$ cat config.mk
export PLATFORM = ihp-sg13g2
export DESIGN_NAME = adder_arbiter
export DESIGN_NICKNAME = d
export VERILOG_FILES = /design/src/rtl/adder_arb_pkg.sv /design/src/rtl/adder_arbiter_rr_pick.sv /design/src/rtl/adder_arbiter.sv
export SDC_FILE = /design/constraint.sdc
export NUM_CORES = 1
export LEC_CHECK = 0
export BUFFER_PORTS_ARGS = -buffer_cell sg13g2_buf_2
export CAP_MARGIN = 20
export CORE_MARGIN = 24
export CORE_UTILIZATION = 39
export DETAILED_ROUTE_END_ITERATION = 16
export GPL_TIMING_DRIVEN = 0
export PLACE_DENSITY_LB_ADDON = 0.3
export SLEW_MARGIN = 20
export SYNTH_ARGS = -nofsm -noshare
export SYNTH_HDL_FRONTEND = slang
export SYNTH_HIERARCHICAL = 1
export SYNTH_SLANG_ARGS = --single-unit
$ cat constraint.sdc
create_clock -name clk -period 4.65 [get_ports clk]
set_input_delay 0.2325 -clock clk [delete_from_list [all_inputs] [get_ports clk]]
set_output_delay 0.2325 -clock clk [all_outputs]
set_load 0.05 [all_outputs]
$ cat src/rtl/adder_arb_pkg.sv
// Shared types and constants for the round-robin shared-adder arbiter.
// Optional subtract support is enabled by defining ADDER_ARB_SUB_EN.
package adder_arb_pkg;

    localparam int DEF_WIDTH = 32;

    localparam int FLAG_V = 0;
    localparam int FLAG_N = 1;
    localparam int FLAG_Z = 2;
    localparam int FLAG_C = 3;

    typedef enum logic [1:0] {
        IDLE = 2'd0,
        EXEC = 2'd1,
        RESP = 2'd2
    } state_e;

endpackage

$ cat src/rtl/adder_arbiter_rr_pick.sv
// Combinational round-robin picker: first set request at or after ptr_i,
// wrapping, reported both one-hot and as an index.
module rr_pick #(
    parameter int NREQ = 2,
    parameter int IDW  = 3
) (
    input  logic [NREQ-1:0] req_i,
    input  logic [IDW-1:0]  ptr_i,
    output logic [NREQ-1:0] win_o,
    output logic [IDW-1:0]  win_id_o
);

    logic [NREQ-1:0] rot;
    logic [IDW-1:0]  pos;
    logic [IDW:0]    abs_id;

    // Rotate so the pointer position lands at bit 0, then take the lowest set bit.
    always_comb begin
        rot    = NREQ'({req_i, req_i} >> ptr_i);
        pos    = '0;
        for (int k = NREQ - 1; k >= 0; k--) begin
            if (rot[k]) begin
                pos = IDW'(k);
            end
        end
        abs_id = {1'b0, ptr_i} + {1'b0, pos};
        if (abs_id >= (IDW + 1)'(NREQ)) begin
            abs_id = abs_id - (IDW + 1)'(NREQ);
        end
        win_id_o = abs_id[IDW-1:0];
        win_o    = |req_i ? (NREQ'(1) << win_id_o) : '0;
    end

endmodule

$ cat src/rtl/adder_arbiter.sv
// Shares one WIDTH-bit adder among NREQ requesters with round-robin arbitration.
// Define ADDER_ARB_SUB_EN to add the per-requester op_sub (A - B) input.
module adder_arbiter
    import adder_arb_pkg::*;
#(
    parameter int NREQ  = 2,
    parameter int WIDTH = DEF_WIDTH,
    parameter int IDW   = 3
) (
    input  logic                  clk,
    input  logic                  reset,
    input  logic [NREQ-1:0]       req,
    input  logic [NREQ*WIDTH-1:0] op_a,
    input  logic [NREQ*WIDTH-1:0] op_b,
    input  logic [NREQ-1:0]       op_sign,
`ifdef ADDER_ARB_SUB_EN
    input  logic [NREQ-1:0]       op_sub,
`endif
    output logic [NREQ-1:0]       gnt,
    output logic                  busy,
    output logic                  rsp_valid,
    input  logic                  rsp_ready,
    output logic [IDW-1:0]        rsp_id,
    output logic [WIDTH-1:0]      result,
    output logic [3:0]            flags
);

    state_e           state_q, state_d;
    logic [NREQ-1:0]  gnt_q, gnt_d;
    logic [WIDTH-1:0] a_q, a_d;
    logic [WIDTH-1:0] b_q, b_d;
    logic             sign_q, sign_d;
    logic             sub_q, sub_d;
    logic [IDW-1:0]   id_q, id_d;
    logic [IDW-1:0]   ptr_q, ptr_d;
    logic [WIDTH-1:0] res_q, res_d;
    logic [3:0]       flags_q, flags_d;
    logic             valid_q, valid_d;

    logic [NREQ-1:0]  win;
    logic [IDW-1:0]   win_id;
    logic [WIDTH-1:0] b_eff;
    logic [WIDTH:0]   sum_w;
    logic [3:0]       flags_w;

    rr_pick #(
        .NREQ (NREQ),
        .IDW  (IDW)
    ) u_pick (
        .req_i    (req),
        .ptr_i    (ptr_q),
        .win_o    (win),
        .win_id_o (win_id)
    );

    // Subtraction is A + ~B + 1, so carry out means "no borrow".
    always_comb begin
        b_eff   = sub_q ? ~b_q : b_q;
        sum_w   = {1'b0, a_q} + {1'b0, b_eff} + {{WIDTH{1'b0}}, sub_q};
        flags_w = '0;
        flags_w[FLAG_C] = sum_w[WIDTH];
        flags_w[FLAG_Z] = (sum_w[WIDTH-1:0] == '0);
        flags_w[FLAG_N] = sign_q & sum_w[WIDTH-1];
        flags_w[FLAG_V] = sign_q
                        & (a_q[WIDTH-1] == b_eff[WIDTH-1])
                        & (sum_w[WIDTH-1] != a_q[WIDTH-1]);
    end

    always_comb begin
        state_d = state_q;
        gnt_d   = '0;
        a_d     = a_q;
        b_d     = b_q;
        sign_d  = sign_q;
        sub_d   = sub_q;
        id_d    = id_q;
        ptr_d   = ptr_q;
        res_d   = res_q;
        flags_d = flags_q;
        valid_d = valid_q;
        unique case (state_q)
            IDLE: begin
                if (|req) begin
                    state_d = EXEC;
                    gnt_d   = win;
                    id_d    = win_id;
                    for (int i = 0; i < NREQ; i++) begin
                        if (win[i]) begin
                            a_d    = op_a[i*WIDTH +: WIDTH];
                            b_d    = op_b[i*WIDTH +: WIDTH];
                            sign_d = op_sign[i];
`ifdef ADDER_ARB_SUB_EN
                            sub_d  = op_sub[i];
`else
                            sub_d  = 1'b0;
`endif
                        end
                    end
                end
            end
            EXEC: begin
                state_d = RESP;
                res_d   = sum_w[WIDTH-1:0];
                flags_d = flags_w;
                valid_d = 1'b1;
            end
            RESP: begin
                if (rsp_ready) begin
                    state_d = IDLE;
                    valid_d = 1'b0;
                    ptr_d   = (id_q == IDW'(NREQ - 1)) ? '0 : id_q + IDW'(1);
                end
            end
            default: begin
                state_d = IDLE;
            end
        endcase
    end

    always_ff @(posedge clk) begin
        if (reset) begin
            state_q <= IDLE;
            gnt_q   <= '0;
            a_q     <= '0;
            b_q     <= '0;
            sign_q  <= 1'b0;
            sub_q   <= 1'b0;
            id_q    <= '0;
            ptr_q   <= '0;
            res_q   <= '0;
            flags_q <= '0;
            valid_q <= 1'b0;
        end else begin
            state_q <= state_d;
            gnt_q   <= gnt_d;
            a_q     <= a_d;
            b_q     <= b_d;
            sign_q  <= sign_d;
            sub_q   <= sub_d;
            id_q    <= id_d;
            ptr_q   <= ptr_d;
            res_q   <= res_d;
            flags_q <= flags_d;
            valid_q <= valid_d;
        end
    end

    assign gnt       = gnt_q;
    assign busy      = (state_q != IDLE);
    assign rsp_valid = valid_q;
    assign rsp_id    = id_q;
    assign result    = res_q;
    assign flags     = flags_q;

endmodule

* Word-level counts from Yosys, hierarchy flattened
Cells that the tools add are included.
** Storage, ports and cells
- Input port bits :: 135
- Bits in registers :: 113
** Operators by class
- Muxes and demuxes :: 19
- Equal/unequal tests :: 7
- Bitwise gates (word level) :: 6
- Add/sub/neg operators :: 5
- Shift-type cells :: 2
- Reductions and logical operators :: 12
- Order comparisons :: 1
** Operator list (count)
- 32-bit two-way mux :: 5
- 32-bit by 32-bit adder with 33-bit output :: 1
- 33-bit by 1-bit adder with 33-bit output :: 1
- 32-bit zero test :: 1
- 32-bit NOT :: 1
- 2-bit AND reduction :: 4
- 1-bit two-way mux :: 7
- 2-bit two-way mux :: 3
- 3-bit two-way mux :: 2
- 2-bit case mux with 3 select lines :: 1
- 2-bit nonzero test :: 3
- 3-bit by 1-bit adder with 4-bit output :: 1
- 4-bit by 2-bit greater-or-equal comparator with 1-bit output (second input constant) :: 1
- 2-bit inequality test (second input constant) :: 2
- 4-bit by 3-bit >> shifter with 2-bit output :: 1
- 3-bit by 1-bit adder with 3-bit output (second input constant) :: 1
- 1-bit bitwise AND :: 3
- 3-bit by 1-bit equality test with 1-bit output (second input constant) :: 1
- 3-bit AND reduction :: 1
- 3-bit OR reduction :: 1
- 1-bit by 3-bit left shift with 2-bit output (first input constant) :: 1
- 3-bit by 2-bit subtractor with 3-bit output (second input constant) :: 1
- 2-bit by 1-bit equality test with 1-bit output (second input constant) :: 1
- 2-bit equality test (second input constant) :: 1
- 6 further kinds :: 7

* Logic depth before layout (Yosys ltp)
Gate-level depths: netlist (run 1).
- Depth in word-level cells :: 10
- Gate-level depth with buffers :: 17

* Hierarchy
Netlist (run 1), hierarchy kept.
** By module, submodules not included
- adder_arbiter :: instances 1, area each 13731.2 um2, cells an instance 1025, seq. area each 5486.7 um2
- rr_pick :: instances 1, area each 108.9 um2, cells an instance 12, seq. area each 0.0 um2

* Worst setup path before layout (run 1)
Ideal clock, no wire load.
- Kind :: register to register
- From :: reg b_q[14]
- To :: reg flags_q[1], in the netlist flags[1]
- Stages on the path, launching flop included :: 17
- Required time :: 4.524 ns
- Arrival time :: 2.150 ns
- Setup slack :: 2.374 ns
- Library setup time :: 0.126 ns
- Cell sequence :: dfrbpq_1 -> and2_1 -> buf_4 -> a221oi_1 -> o21ai_1 -> a221oi_1 -> buf_4 -> and4_1 -> buf_8 -> a21oi_2 -> a221oi_1 -> nor3_1 -> or4_1 -> a22oi_1 -> xnor2_1 -> nand3_1 -> a21oi_1
** Between the ends
- Cells in the longest elaborated chain, start to end :: 5
** RTL lines
- start, declared :: line adder_arbiter.sv:31 : logic [WIDTH-1:0] b_q, b_d;
- start signal, assigned :: line adder_arbiter.sv:125 : b_q <= '0;
- start signal, assigned :: line adder_arbiter.sv:137 : b_q <= b_d;
- 32-bit NOT :: line adder_arbiter.sv:58 : b_eff = sub_q ? ~b_q : b_q;
- 32-bit two-way mux * :: line adder_arbiter.sv:58
- 32-bit by 32-bit adder with 33-bit output * :: line adder_arbiter.sv:59 : sum_w = {1'b0, a_q} + {1'b0, b_eff} + {{WIDTH{1'b0}}, sub_q};
- 33-bit by 1-bit adder with 33-bit output * :: line adder_arbiter.sv:59
- 1-bit bitwise AND * :: line adder_arbiter.sv:63 : flags_w[FLAG_N] = sign_q & sum_w[WIDTH-1];
- end signal, assigned :: line adder_arbiter.sv:143 : flags_q <= flags_d;
- end, declared :: line adder_arbiter.sv:37 : logic [3:0] flags_q, flags_d;
Mark *: on every way between the ends. The rest lies on a longest branch, timed or not.
A chain may end at the register's enable or synchronous reset.

* Final worst setup path (run 1)
- From :: reg a_q[8]
- To :: reg flags_q[1], in the netlist flags[1]
** Between the ends
- Cells in the longest elaborated chain, start to end :: 3
** RTL lines
- start, declared :: line adder_arbiter.sv:30 : logic [WIDTH-1:0] a_q, a_d;
- start signal, assigned :: line adder_arbiter.sv:124 : a_q <= '0;
- start signal, assigned :: line adder_arbiter.sv:136 : a_q <= a_d;
- 32-bit by 32-bit adder with 33-bit output :: line adder_arbiter.sv:59
- 33-bit by 1-bit adder with 33-bit output :: line adder_arbiter.sv:59
- 1-bit bitwise AND :: line adder_arbiter.sv:63
No other way between the ends.

==> key figures, run 1 <==
Setup path
  • Reg2reg end: flags[1]$_SDFFE_PP0P_
  • Cells along the critical path: buf_2, xor2_1, buf_2, buf_1, nand4_1, buf_1, nor3_1, a21oi_1, buf_2, buf_1, a21oi_2, a221oi_1, nor3_1, or4_1, a22oi_1, xnor2_1, nand3_1, a21oi_1
  • Setup CP Type: reg2reg
  • Top delay family on crit path: compound AO/OA/AOI/OAI gates
  • CP Capture Type: flop
  • CP max-delay cell: a221oi_1
  • R2R setup slack: 1660 ps
  • Crit-path max cell delay: 250 ps
  • Reg-to-Reg Start: a_q[8]$_SDFFE_PP0P_
  • Crit path launch type: flop
  • Reg2Reg Depth: 18
  • CP Buf/Inv Count: 6
  • Arrival @ worst endpoint: 3170 ps
  • CP Max Fanout: 8
  • Worst path required time: 4830 ps

Final layout
  • Layout cell share with drive strength beyond 1: 14.96%
  • Layout overhead on the synthesized area: 25.72%
  • Finished Core Util: 49.93%
  • Diode count: 0
  • Nets: 1,534

Clock network
  • Post-CTS Setup Bufs: 0
  • Clk Latency, worst-skew pair: 300 ps
  • Cts repair resizes: 0
  • Total CTS buffers: 17
  • Hold buffer count at cts: 0
  • Max Buffers Root-to-Sink: 2
  • Root buf cell: buf_8
  • Clock sink count: 112
  • CTS tree: done
  • CTS clk-pin slew, worst paths: 30 ps
  • H-tree depth: 4

Detailed routing
  • Final wirelength: 38,710 um
  • Top sig layer: Metal5
  • Vias after detailed routing: 7,871
  • Metal2 wire length: 19,520 um
  • WL Metal3: 17,620 um
  • Routed wl Metal4: 1553 um
  • Antenna viol nets, final: 0
  • Wire per inst: 27.71 um
  • First-pass iteration count of the detailed router: 5
  • Residual DRC count: 0
  • Vias per cell: 5.634
  • 1st-iter DRT viols: 410

Outcome
  • Failing checks: fanout limit
  • Status: finished with violations

Worst hold path
  • Hold Crit Start: rsp_ready
  • Worst Hold Endpoint: state_q[1]$_SDFFE_PP0P_
  • Hold Crit Class: in2reg
  • Worst Hold Depth: 3

Timing
  • RSZ-0062 raised after global routing: false
  • Setup TNS: 0 ps
  • Worst hold margin: 154.2 ps
  • Fin crit share: 64.28%
  • Rel. slew slack: 88.19%
  • Fin crit period: 2989 ps
  • Final setup fails: 0
  • Final hold vios: 0
  • Maximum clock rate: 334.5 MHz
  • Final clock skew: 4.846 ps
  • Slew Limit Fails: 0
  • Worst Tran Pin Value: 296.1 ps
  • Max-fanout violation count: 1
  • Worst Slack Setup Final: 1661 ps

Power
  • Internal: 2175 uW
  • Ratio of total power to cell area: 165.7 nW/um^2
  • Clk pwr share: 27.5%
  • VDD IR max: 2703 uV
  • Static leakage: 1.164 uW
  • Total chip power: 2883 uW
  • Switching pwr: 707.2 uW
  • Sw Share: 24.53%
  • Combinational share of power: 21.8%
  • Sequential Power Share: 50.7%

Global routing
  • Vias in the first global route: 7,819
  • GRT overflow: 0
  • First-pass GRT wire length: 56,220 um
  • Largest net degree at the start of global routing: 17
  • Initial antenna violation count: 0
  • All-Layer GR Usage: 9.074%

Place
  • Gpl congestion: 0.5716
  • Post-detail-place hpwl: 32,790 um
  • DP Worst Slack: 1729 ps
  • Port bufs: 177

Synthesis
  • Cell Area, Synth: 13,840 um^2
  • Ranking of synthesized cells by area: dfrbpq_1 (40%), nor2_1 (8.2%), a21oi_1 (7.6%), nand2_1 (6.9%), o21ai_1 (6.8%)
  • Share of the synthesized area in the top cell type: 39.64%
  • Synth warn: 4
  • Flops & latches, synth: 112
  • Mapped Cells: 1,037
  • Leading area contributor after synthesis: dfrbpq_1
  • Syn Area/Cell: 13.35 um^2
  • Sequential fraction of the synthesis area: 39.64%
  • Cell variety after synth: 32

Die
  • # IOs: 178
  • Initial Utilization: 39.71%
  • Rows: 49
  • DIE HEIGHT: 236.4 um
  • CORE AREA: 34,850 um^2
  • N_taps: 0
  • Total die area: 55,880 um^2
  • Die Wd: 236.4 um

Job
  • Max Cap Viol: 0
==> metrics by stage <==
stage | std cells | cell area (um^2)
2_1_floorplan | 1148 | 14650
5_1_grt | 1397 | 17400
4_1_cts | 1397 | 17400
3_3_place_gp | 1325 | 16250
6_report | 1397 | 17400
3_5_place_dp | 1380 | 16650
==> cells in the final DEF, fill, tap and decap left out, types with 3 or more instances in the layout <==
cell,instances
tiehi,112
dfrbpq_1,112
and4_1,4
a21o_1,12
o21ai_1,104
nand4_1,14
nand2_1,131
xnor2_1,35
and3_1,6
inv_1,16
or2_1,18
nand2b_1,12
nor3_1,22
nand3b_1,5
a22oi_1,6
buf_2,184
nor2_1,156
and2_1,26
xor2_1,19
mux2_1,8
nor2b_1,70
or4_1,4
a221oi_1,11
buf_16,16
nor4_1,4
a21oi_1,116
or3_1,7
nand3_1,22
buf_1,136
buf_4,3
==> worst register-to-register path, stage delays in order, from the launching register on <==
cell and delay (ps):
dfrbpq_1 170, buf_2 110, xor2_1 110, buf_2 90, buf_1 140, nand4_1 80, buf_1 150, nor3_1 70
a21oi_1 200, buf_2 150, buf_1 180, a21oi_2 120, a221oi_1 250, nor3_1 100, or4_1 230, a22oi_1 240
xnor2_1 250, nand3_1 120, a21oi_1 80
==> worst max-delay path by stage <==
stage	startpoint	endpoint	slack (ps)	cells after the start
after floorplan	b_q[14]$_SDFFE_PP0P_	flags[1]$_SDFFE_PP0P_	2370	16
after global placement	a_q[0]$_SDFFE_PP0P_	flags[2]$_SDFFE_PP0P_	1870	14
after detailed placement	a_q[8]$_SDFFE_PP0P_	flags[1]$_SDFFE_PP0P_	1730	18
after CTS	a_q[8]$_SDFFE_PP0P_	flags[1]$_SDFFE_PP0P_	1700	18
after global routing	a_q[8]$_SDFFE_PP0P_	flags[1]$_SDFFE_PP0P_	1460	18
final	a_q[8]$_SDFFE_PP0P_	flags[1]$_SDFFE_PP0P_	1660	18
==> flip-flops by register name, summed over array words and instances, names as in the netlist <==
register and flops:
rsp_id 3, ptr_q 3, result 32, gnt 2
state_q 2, rsp_valid 1, sign_q 1, a_q 32
b_q 32, flags 4
==> routing by layer <==
| layer | global-route usage, % | up-vias |
|---|---|---|
| Metal1 | - | 4164 |
| Metal2 | 22.00 | 3494 |
| Metal3 | 14.94 | 209 |
| Metal4 | 0.08642 | 4 |
| Metal5 | 0 | - |
==> layout make-up <==
class	count	area (um^2)
timing repair buffer	232	2005
multi-input combinational	816	7541
fill	2134	17450
clock buffer	17	749.3
tie	112	812.9
sequential	112	5487
inverter	16	87.09
buffer	92	718.5
==> kinds of logic after synthesis <==
family	share of synthesized area, %
XOR/XNOR	5.663
multiplexers	1.049
AO/OA/AOI/OAI	17.36
flip-flops	39.64
buffers and inverters	5.821
AND/OR/NAND/NOR	30.41
other	0.05244
==> power groups by stage <==
stage	registers (uW)	clock network, uW	logic [uW]
2_1_floorplan	1500	0	379
6_report	1460	794	629
3_5_place_dp	1470	0	624
5_1_grt	1470	841	695
3_3_place_gp	1470	0	590
4_1_cts	1460	807	627
==> Yosys cell counts <==
cell / instances
a21o_1: 12
a21oi_1: 116
a21oi_2: 2
a221oi_1: 11
a22oi_1: 6
and2_1: 26
and3_1: 6
and4_1: 4
buf_1: 81
buf_2: 7
buf_4: 3
buf_8: 1
dfrbpq_1: 112
inv_1: 16
mux2_1: 8
nand2_1: 131
nand2b_1: 12
nand3_1: 22
nand3b_1: 5
nand4_1: 14
nor2_1: 156
nor2b_1: 70
nor3_1: 22
nor4_1: 4
nor4_2: 2
o21ai_1: 104
or2_1: 18
or3_1: 7
or4_1: 4
tiehi: 1
xnor2_1: 35
xor2_1: 19
(Power assumes the default switching activity.)
==> run 2, diff against run 1 <==
==> constraint.sdc (replaced) <==
create_clock -name clk -period 2.5 [get_ports clk]
set_input_delay 0.125 -clock clk [delete_from_list [all_inputs] [get_ports clk]]
set_output_delay 0.125 -clock clk [all_outputs]
set_load 0.05 [all_outputs]
==> run 2 against run 1 <==
  * The flow finishes with violations (fanout limit, setup timing)
  * Clock skew barely moved
  * Power grew 89%
  * Fmax grew 15%
  * Register-to-register slack lost 1800 ps
  * Sequential power grew 86%
  * Setup slack worse by 1800 ps
  * Non-clock buffer count is 65 higher
  * Largest power group unchanged
  * Highest routed layer is now Metal4
==> key figures, run 2 (same netlist as run 1, synthesis figures left out) <==
Timing
  • Final setup fails: 4 (+4)
  • Setup TNS: -259.6 ps (-259.6 ps)
  • Final clock skew: 4.889 ps (+0.04225 ps)
  • Fin crit period: 2596 ps (-393.1 ps)
  • Max-fanout violation count: 1 (unchanged)
  • Slew Limit Fails: 0 (unchanged)
  • Rel. slew slack: 88.19% (about the same)
  • Worst Slack Setup Final: -96.03 ps (-1757 ps)
  • Maximum clock rate: 385.2 MHz (+15%)
  • Fin crit share: 103.8% (+40 points)
  • Final hold vios: 0 (unchanged)
  • Worst Tran Pin Value: 296.1 ps (+0.06747 ps)
  • RSZ-0062 raised after global routing: true

Global routing
  • All-Layer GR Usage: 9.312% (+0.24 points)
  • Largest net degree at the start of global routing: 17 (unchanged)
  • GRT overflow: 0 (unchanged)
  • Initial antenna violation count: 0 (unchanged)
  • First-pass GRT wire length: 57,870 um (+2.9%)
  • Vias in the first global route: 8,051 (+3.0%)

Clock network
  • Clock sink count: 112 (unchanged)
  • Total CTS buffers: 17 (unchanged)
  • Root buf cell: buf_8
  • Max Buffers Root-to-Sink: 2 (unchanged)
  • H-tree depth: 4 (unchanged)
  • CTS tree: done
  • Clk Latency, worst-skew pair: 300 ps (about the same)
  • CTS clk-pin slew, worst paths: 30 ps (about the same)

Final layout
  • Layout overhead on the synthesized area: 30.98%
  • Nets: 1,599 (+4.2%)
  • Layout cell share with drive strength beyond 1: 16.96% (+2.0 points)
  • Leading cell types in the layout, fill and taps excluded: buf_2 (193), buf_1 (186), nor2_1 (155)
  • Commonest non-fill, non-tap cell in the layout: buf_2
  • Filler cell count: 2,086 (-2.2%)
  • Finished Core Util: 52.01% (+2.1 points)
  • Diode count: 0 (unchanged)

Detailed routing
  • 1st-iter DRT viols: 462 (+13%)
  • First-pass iteration count of the detailed router: 4 (-1)
  • Wire per inst: 27.39 um (-1.1%)
  • Vias after detailed routing: 8,161 (+3.7%)
  • Residual DRC count: 0 (unchanged)
  • Antenna viol nets, final: 0 (unchanged)
  • Final wirelength: 40,050 um (+3.5%)
  • Vias per cell: 5.582 (-0.93%)

Power
  • Internal: 4090 uW (+88%)
  • VDD IR max: 5002 uV (+85%)
  • Sw Share: 24.74% (+0.21 points)
  • Combinational share of power: 22.8% (+1.0 points)
  • Clk pwr share: 27.1% (-0.4 points)
  • Static leakage: 1.129 uW (-3.0%)
  • Sequential Power Share: 50.1% (-0.6 points)
  • Ratio of total power to cell area: 299.9 nW/um^2 (+81%)
  • Switching pwr: 1345 uW (+90%)
  • Total chip power: 5437 uW (+89%)

Die
  • Rows: 49 (unchanged)
  • N_taps: 0 (unchanged)
  • Die Wd: 236.4 um (unchanged)
  • DIE HEIGHT: 236.4 um (unchanged)
  • Total die area: 55,880 um^2 (unchanged)
  • CORE AREA: 34,850 um^2 (unchanged)
  • # IOs: 178 (unchanged)
  • Initial Utilization: 39.71% (unchanged)

Setup path
  • CP Max Fanout: 4 (-4)
  • Arrival @ worst endpoint: 2770 ps (-400 ps)
  • Worst path required time: 2670 ps (-2160 ps)
  • Crit path launch type: flop
  • Setup CP Type: reg2reg
  • CP Capture Type: flop

Place
  • Gpl congestion: 0.5716 (unchanged)
  • DP Worst Slack: -421.3 ps (-2150 ps)
  • Port bufs: 177 (unchanged)
  • Post-detail-place hpwl: 32,790 um (unchanged)

Outcome
  • Failing checks: fanout limit, setup timing
  • Status: finished with violations

Job
  • Max Cap Viol: 0 (unchanged)

Worst hold path
  • Hold Crit Class: in2reg
==> run 2: cell types whose count changed in the layout (fill, tap and decap cells not counted), moves of 8 or more <==
cell,delta
dfrbpq_2,+8
dfrbpq_1,-8
buf_2,+9
buf_1,+50
==> run 2: layout make-up <==
class | instances | area [um^2] | area share, %
tie cells | 112 | 812.9 | 4.484
flip-flops and latches | 112 | 5501 | 30.35
inverters | 16 | 87.09 | 0.4804
clock buffers | 17 | 749.3 | 4.134
repair buffers | 301 | 2611 | 14.40
plain buffers | 88 | 720.3 | 3.974
multi-input cells | 816 | 7646 | 42.18
==> run 2: timing repair <==
| action | in CTS | in global routing |
|---|---|---|
| gates resized for setup | 41 | 14 |
| gates cloned | 0 | 0 |
| pin swaps | 42 | 29 |
| endpoints found under the setup margin | 7 | 8 |
| hold buffers | 0 | 0 |
| setup buffers | 55 | 16 |
==> run 2: path summary, 6_finish.rpt <==
path                                              from                      end  slack (ps)  depth (start not counted)
worst max-delay path               a_q[1]$_SDFFE_PP0P_    flags[2]$_SDFFE_PP0P_        -100                         20
worst min-delay path                         rsp_ready  state_q[1]$_SDFFE_PP0P_          50                          3
worst max register to register     a_q[1]$_SDFFE_PP0P_    flags[2]$_SDFFE_PP0P_        -100                         20
worst min register to register  result[3]$_SDFFE_PP0P_   result[3]$_SDFFE_PP0P_         290                          2
==> run 2: power by group through the flow <==
| stage | clock [uW] | sequential (uW) | combinational, uW |
|---|---|---|---|
| final | 1470 | 2720 | 1240 |
| after global routing | 1560 | 2730 | 1370 |
| after CTS | 1500 | 2720 | 1210 |
| after detailed placement | 0 | 2740 | 1160 |
| after global placement | 0 | 2730 | 1100 |
| after floorplan | 0 | 2800 | 704 |
==> run 2: metrics by stage <==
| stage | area (um^2) | cells | hold slack [ps] |
|---|---|---|---|
| 2_1_floorplan | 14650 | 1148 | 275.6 |
| 3_3_place_gp | 16250 | 1325 | 277.5 |
| 3_5_place_dp | 16650 | 1380 | 280.1 |
| 4_1_cts | 17970 | 1448 | 23.96 |
| 5_1_grt | 18130 | 1462 | 33.74 |
| 6_report | 18130 | 1462 | 46.99 |
==> run 2: routing by layer <==
| layer | part of all wire [%] | wire length [um] | vias to the layer above | global-route usage, % |
|---|---|---|---|---|
| Metal3 | 45 | 17970 | 239 | 15.11 |
| Metal1 | - | - | 4293 | - |
| Metal5 | 0 | 0 | - | 0 |
| Metal2 | 51 | 20450 | 3629 | 22.82 |
| Metal4 | 4.0 | 1621 | 0 | 0.1257 |
==> run 2: critical path: stages, from the launching register on <==
cell and delay, ps:
dfrbpq_2 200, a22oi_1 80, o21ai_1 170, buf_1 120
nand2_2 40, a221oi_1 170, buf_2 160, buf_8 90
a21oi_2 80, buf_1 100, buf_1 70, a221oi_1 210
buf_1 130, nor3_2 50, a221oi_1 140, buf_1 120
o21ai_1 70, nand2_1 50, xnor2_1 130, or4_1 230
o21ai_1 80
==> run 3, diff against run 2 <==
--- a/config.mk
+++ b/config.mk
@@ -9,6 +9,7 @@
 export CAP_MARGIN = 20
 export CORE_MARGIN = 24
 export CORE_UTILIZATION = 39
+export CTS_BUF_LIST = sg13g2_buf_4 sg13g2_buf_8
 export DETAILED_ROUTE_END_ITERATION = 16
 export GPL_TIMING_DRIVEN = 0
 export PLACE_DENSITY_LB_ADDON = 0.3
==> run 3 against run 2 <==
  * The flow still finishes with violations (fanout limit, setup timing)
  * Power is 10% lower
  * Critical path depth stayed put
  * Clock power shrank 37%
  * Highest routed layer is now Metal5
  * Critical endpoint is now result[31]$_SDFFE_PP0P_
  * Fmax increased by 1.5%
  * Routed wire length decreased by 0.81%
  * Critical path type unchanged
==> key figures, run 3 (same netlist as run 1, synthesis figures left out) <==
Die
  • DIE HEIGHT: 236.4 um (unchanged)
  • CORE AREA: 34,850 um^2 (unchanged)
  • Total die area: 55,880 um^2 (unchanged)
  • Rows: 49 (unchanged)
  • Initial Utilization: 39.71% (unchanged)
  • # IOs: 178 (unchanged)
  • N_taps: 0 (unchanged)
  • Die Wd: 236.4 um (unchanged)

Setup path
  • Cells along the critical path: nor2_1, o21ai_1, buf_1, nand2_1, a221oi_1, buf_2, buf_2, a21oi_2, buf_2, buf_4, a21oi_2, a221oi_1, nor3_1, or4_1, a22oi_1, buf_2, xnor2_1, buf_1, nor2_1, nor3_1
  • Reg-to-Reg Start: a_q[1]$_SDFFE_PP0P_
  • Arrival @ worst endpoint: 2670 ps (-100 ps)
  • CP Max Fanout: 8 (+4)
  • CP max-delay cell: a221oi_1
  • Crit path launch type: flop
  • CP most frequent cell: buf_2
  • CP Buf/Inv Count: 7 (unchanged)
  • Reg2Reg Depth: 20 (unchanged)
  • Reg2reg end: result[31]$_SDFFE_PP0P_
  • Top delay family on crit path: buffers and inverters
  • Worst path required time: 2610 ps (-60 ps)
  • CP Capture Type: flop
  • Setup CP Type: reg2reg
  • Crit-path max cell delay: 250 ps (+20 ps)
  • R2R setup slack: -60 ps (+40 ps)

Timing
  • Final clock skew: 5.350 ps (+0.4610 ps)
  • Worst Slack Setup Final: -57.02 ps (+39.02 ps)
  • Fin crit period: 2557 ps (-39.02 ps)
  • Worst Tran Pin Value: 299.8 ps (+3.654 ps)
  • Slew Limit Fails: 0 (unchanged)
  • Final hold vios: 0 (unchanged)
  • Rel. slew slack: 88.04% (-0.15 points)
  • Final setup fails: 4 (unchanged)
  • Setup TNS: -152.9 ps (+106.7 ps)
  • Max-fanout violation count: 1 (unchanged)
  • RSZ-0062 raised after global routing: true
  • Fin crit share: 102.3% (-1.6 points)
  • Maximum clock rate: 391.1 MHz (+1.5%)

Detailed routing
  • Vias after detailed routing: 8,051 (-1.3%)
  • Final wirelength: 39,720 um (-0.81%)
  • 1st-iter DRT viols: 444 (-3.9%)
  • First-pass iteration count of the detailed router: 4 (unchanged)
  • Vias per cell: 5.549 (-0.60%)
  • Wire per inst: 27.37 um (about the same)
  • Residual DRC count: 0 (unchanged)
  • Antenna viol nets, final: 0 (unchanged)

Global routing
  • Largest net degree at the start of global routing: 17 (unchanged)
  • GRT Max-Usage Layer: Metal2
  • Metal4 usage: 0.2435% (+0.12 points)
  • Metal2 usage: 22.50% (-0.32 points)
  • All-Layer GR Usage: 9.265% (-0.047 points)
  • Metal3 usage: 15.10% (about the same)
  • Vias in the first global route: 8,022 (-0.36%)
  • First-pass GRT wire length: 57,540 um (-0.57%)
  • Initial antenna violation count: 0 (unchanged)
  • GRT overflow: 0 (unchanged)

Worst hold path
  • Hold Crit Class: in2reg
  • Worst Hold Endpoint: state_q[1]$_SDFFE_PP0P_
  • Hold Crit Start: rsp_ready
  • Worst Hold Depth: 3 (unchanged)

Place
  • Gpl congestion: 0.5716 (unchanged)
  • Post-detail-place hpwl: 32,790 um (unchanged)
  • Port bufs: 177 (unchanged)
  • Placed Cells: 1,380 (unchanged)

Power
  • Ratio of total power to cell area: 277.0 nW/um^2 (-7.6%)
  • Static leakage: 1.146 uW (+1.5%)
  • Total chip power: 4878 uW (-10%)
  • VDD IR max: 9751 uV (+95%)

Clock network
  • Root buf cell: buf_8
  • CTS tree: done
  • Clock sink count: 112 (unchanged)
  • Max Buffers Root-to-Sink: 2 (unchanged)
  • Hold buffer count at cts: 0 (unchanged)
  • H-tree depth: 4 (unchanged)
  • Clk Latency, worst-skew pair: 240 ps (-60 ps)
  • CTS clk-pin slew, worst paths: 40 ps (about the same)
  • Total CTS buffers: 17 (unchanged)

Final layout
  • Nets: 1,588 (-0.69%)
  • Layout cell share with drive strength beyond 1: 17.09% (+0.13 points)
  • Fin cells: 1,451 (-0.75%)
  • Diode count: 0 (unchanged)
  • Storage cell area: 5503 um^2 (about the same)
  • Leading cell types in the layout, fill and taps excluded: buf_2 (196), buf_1 (174), nor2_1 (154)
  • Filler cell count: 2,131 (+2.2%)
  • Area occupied by multi-input gates: 7624 um^2 (-0.28%)
  • Layout overhead on the synthesized area: 27.25%
  • Commonest non-fill, non-tap cell in the layout: buf_2

Job
  • Max Cap Viol: 0 (unchanged)

Outcome
  • Failing checks: fanout limit, setup timing
  • Status: finished with violations
==> run 3: cell types whose count changed in the layout (fill, tap and decap cells not counted), sizes merged <==
cell / before / now
buf: 406 / 395
==> run 3: power by group <==
part	switching, uW	total, uW	internal [uW]
Sequential	78.5	2720	2640
Combinational	747	1220	476
Clock	435	933	497
Total	1260	4880	3620
==> run 3: worst reg2reg max path, stage delays in order, from the launching register on <==
cell	delay, ps
dfrbpq_2	200
nor2_1	110
o21ai_1	130
buf_1	90
nand2_1	30
a221oi_1	80
buf_2	120
buf_2	90
a21oi_2	110
buf_2	120
buf_4	120
a21oi_2	80
a221oi_1	250
nor3_1	90
or4_1	220
a22oi_1	90
buf_2	120
xnor2_1	140
buf_1	110
nor2_1	40
nor3_1	70
==> run 3: what timing repair did <==
action                     4_1_cts  5_1_grt
setup endpoints to repair        7        7
setup buffers                   51        9
pin swaps                       38       31
gates cloned                     0        0
gates resized for setup         38       10
==> run 3: layout make-up <==
type / count / area share [%]
sequential: 112 / 31.25
inverter: 16 / 0.4945
timing repair buffer: 291 / 14.12
clock buffer: 17 / 2.277
multi-input combinational: 816 / 43.29
buffer: 87 / 3.956
tie: 112 / 4.615
==> run 3: metrics by stage <==
step | worst slack, ps | util (%) | hold slack, ps | instance area, um^2
floorplan | 223.6 | - | 275.6 | 14650
CTS | -58.68 | 50.37 | 91.31 | 17560
global route | -170.9 | 50.54 | 93.55 | 17610
detailed placement | -421.3 | 47.78 | 280.1 | 16650
global placement | -284.0 | 46.63 | 277.5 | 16250
finish | -57.02 | 50.54 | 110.9 | 17610
==> run 3: metal layers <==
metal,up-vias,routed length (um)
Metal1,4264,-
Metal2,3594,20540
Metal3,188,17890
Metal4,5,1264
Metal5,-,19
==> run 3: how the worst max path moves through the flow <==
| stage | depth (start not counted) | start | slack [ps] | endpoint |
|---|---|---|---|---|
| floorplan | 16 | b_q[14]$_SDFFE_PP0P_ | 220 | flags[1]$_SDFFE_PP0P_ |
| global placement | 14 | a_q[0]$_SDFFE_PP0P_ | -280 | flags[2]$_SDFFE_PP0P_ |
| detailed placement | 18 | a_q[8]$_SDFFE_PP0P_ | -420 | flags[1]$_SDFFE_PP0P_ |
| CTS | 17 | a_q[0]$_SDFFE_PP0P_ | -60 | flags[2]$_SDFFE_PP0P_ |
| global route | 18 | b_q[8]$_SDFFE_PP0P_ | -170 | flags[2]$_SDFFE_PP0P_ |
| finish | 20 | a_q[1]$_SDFFE_PP0P_ | -60 | result[31]$_SDFFE_PP0P_ |
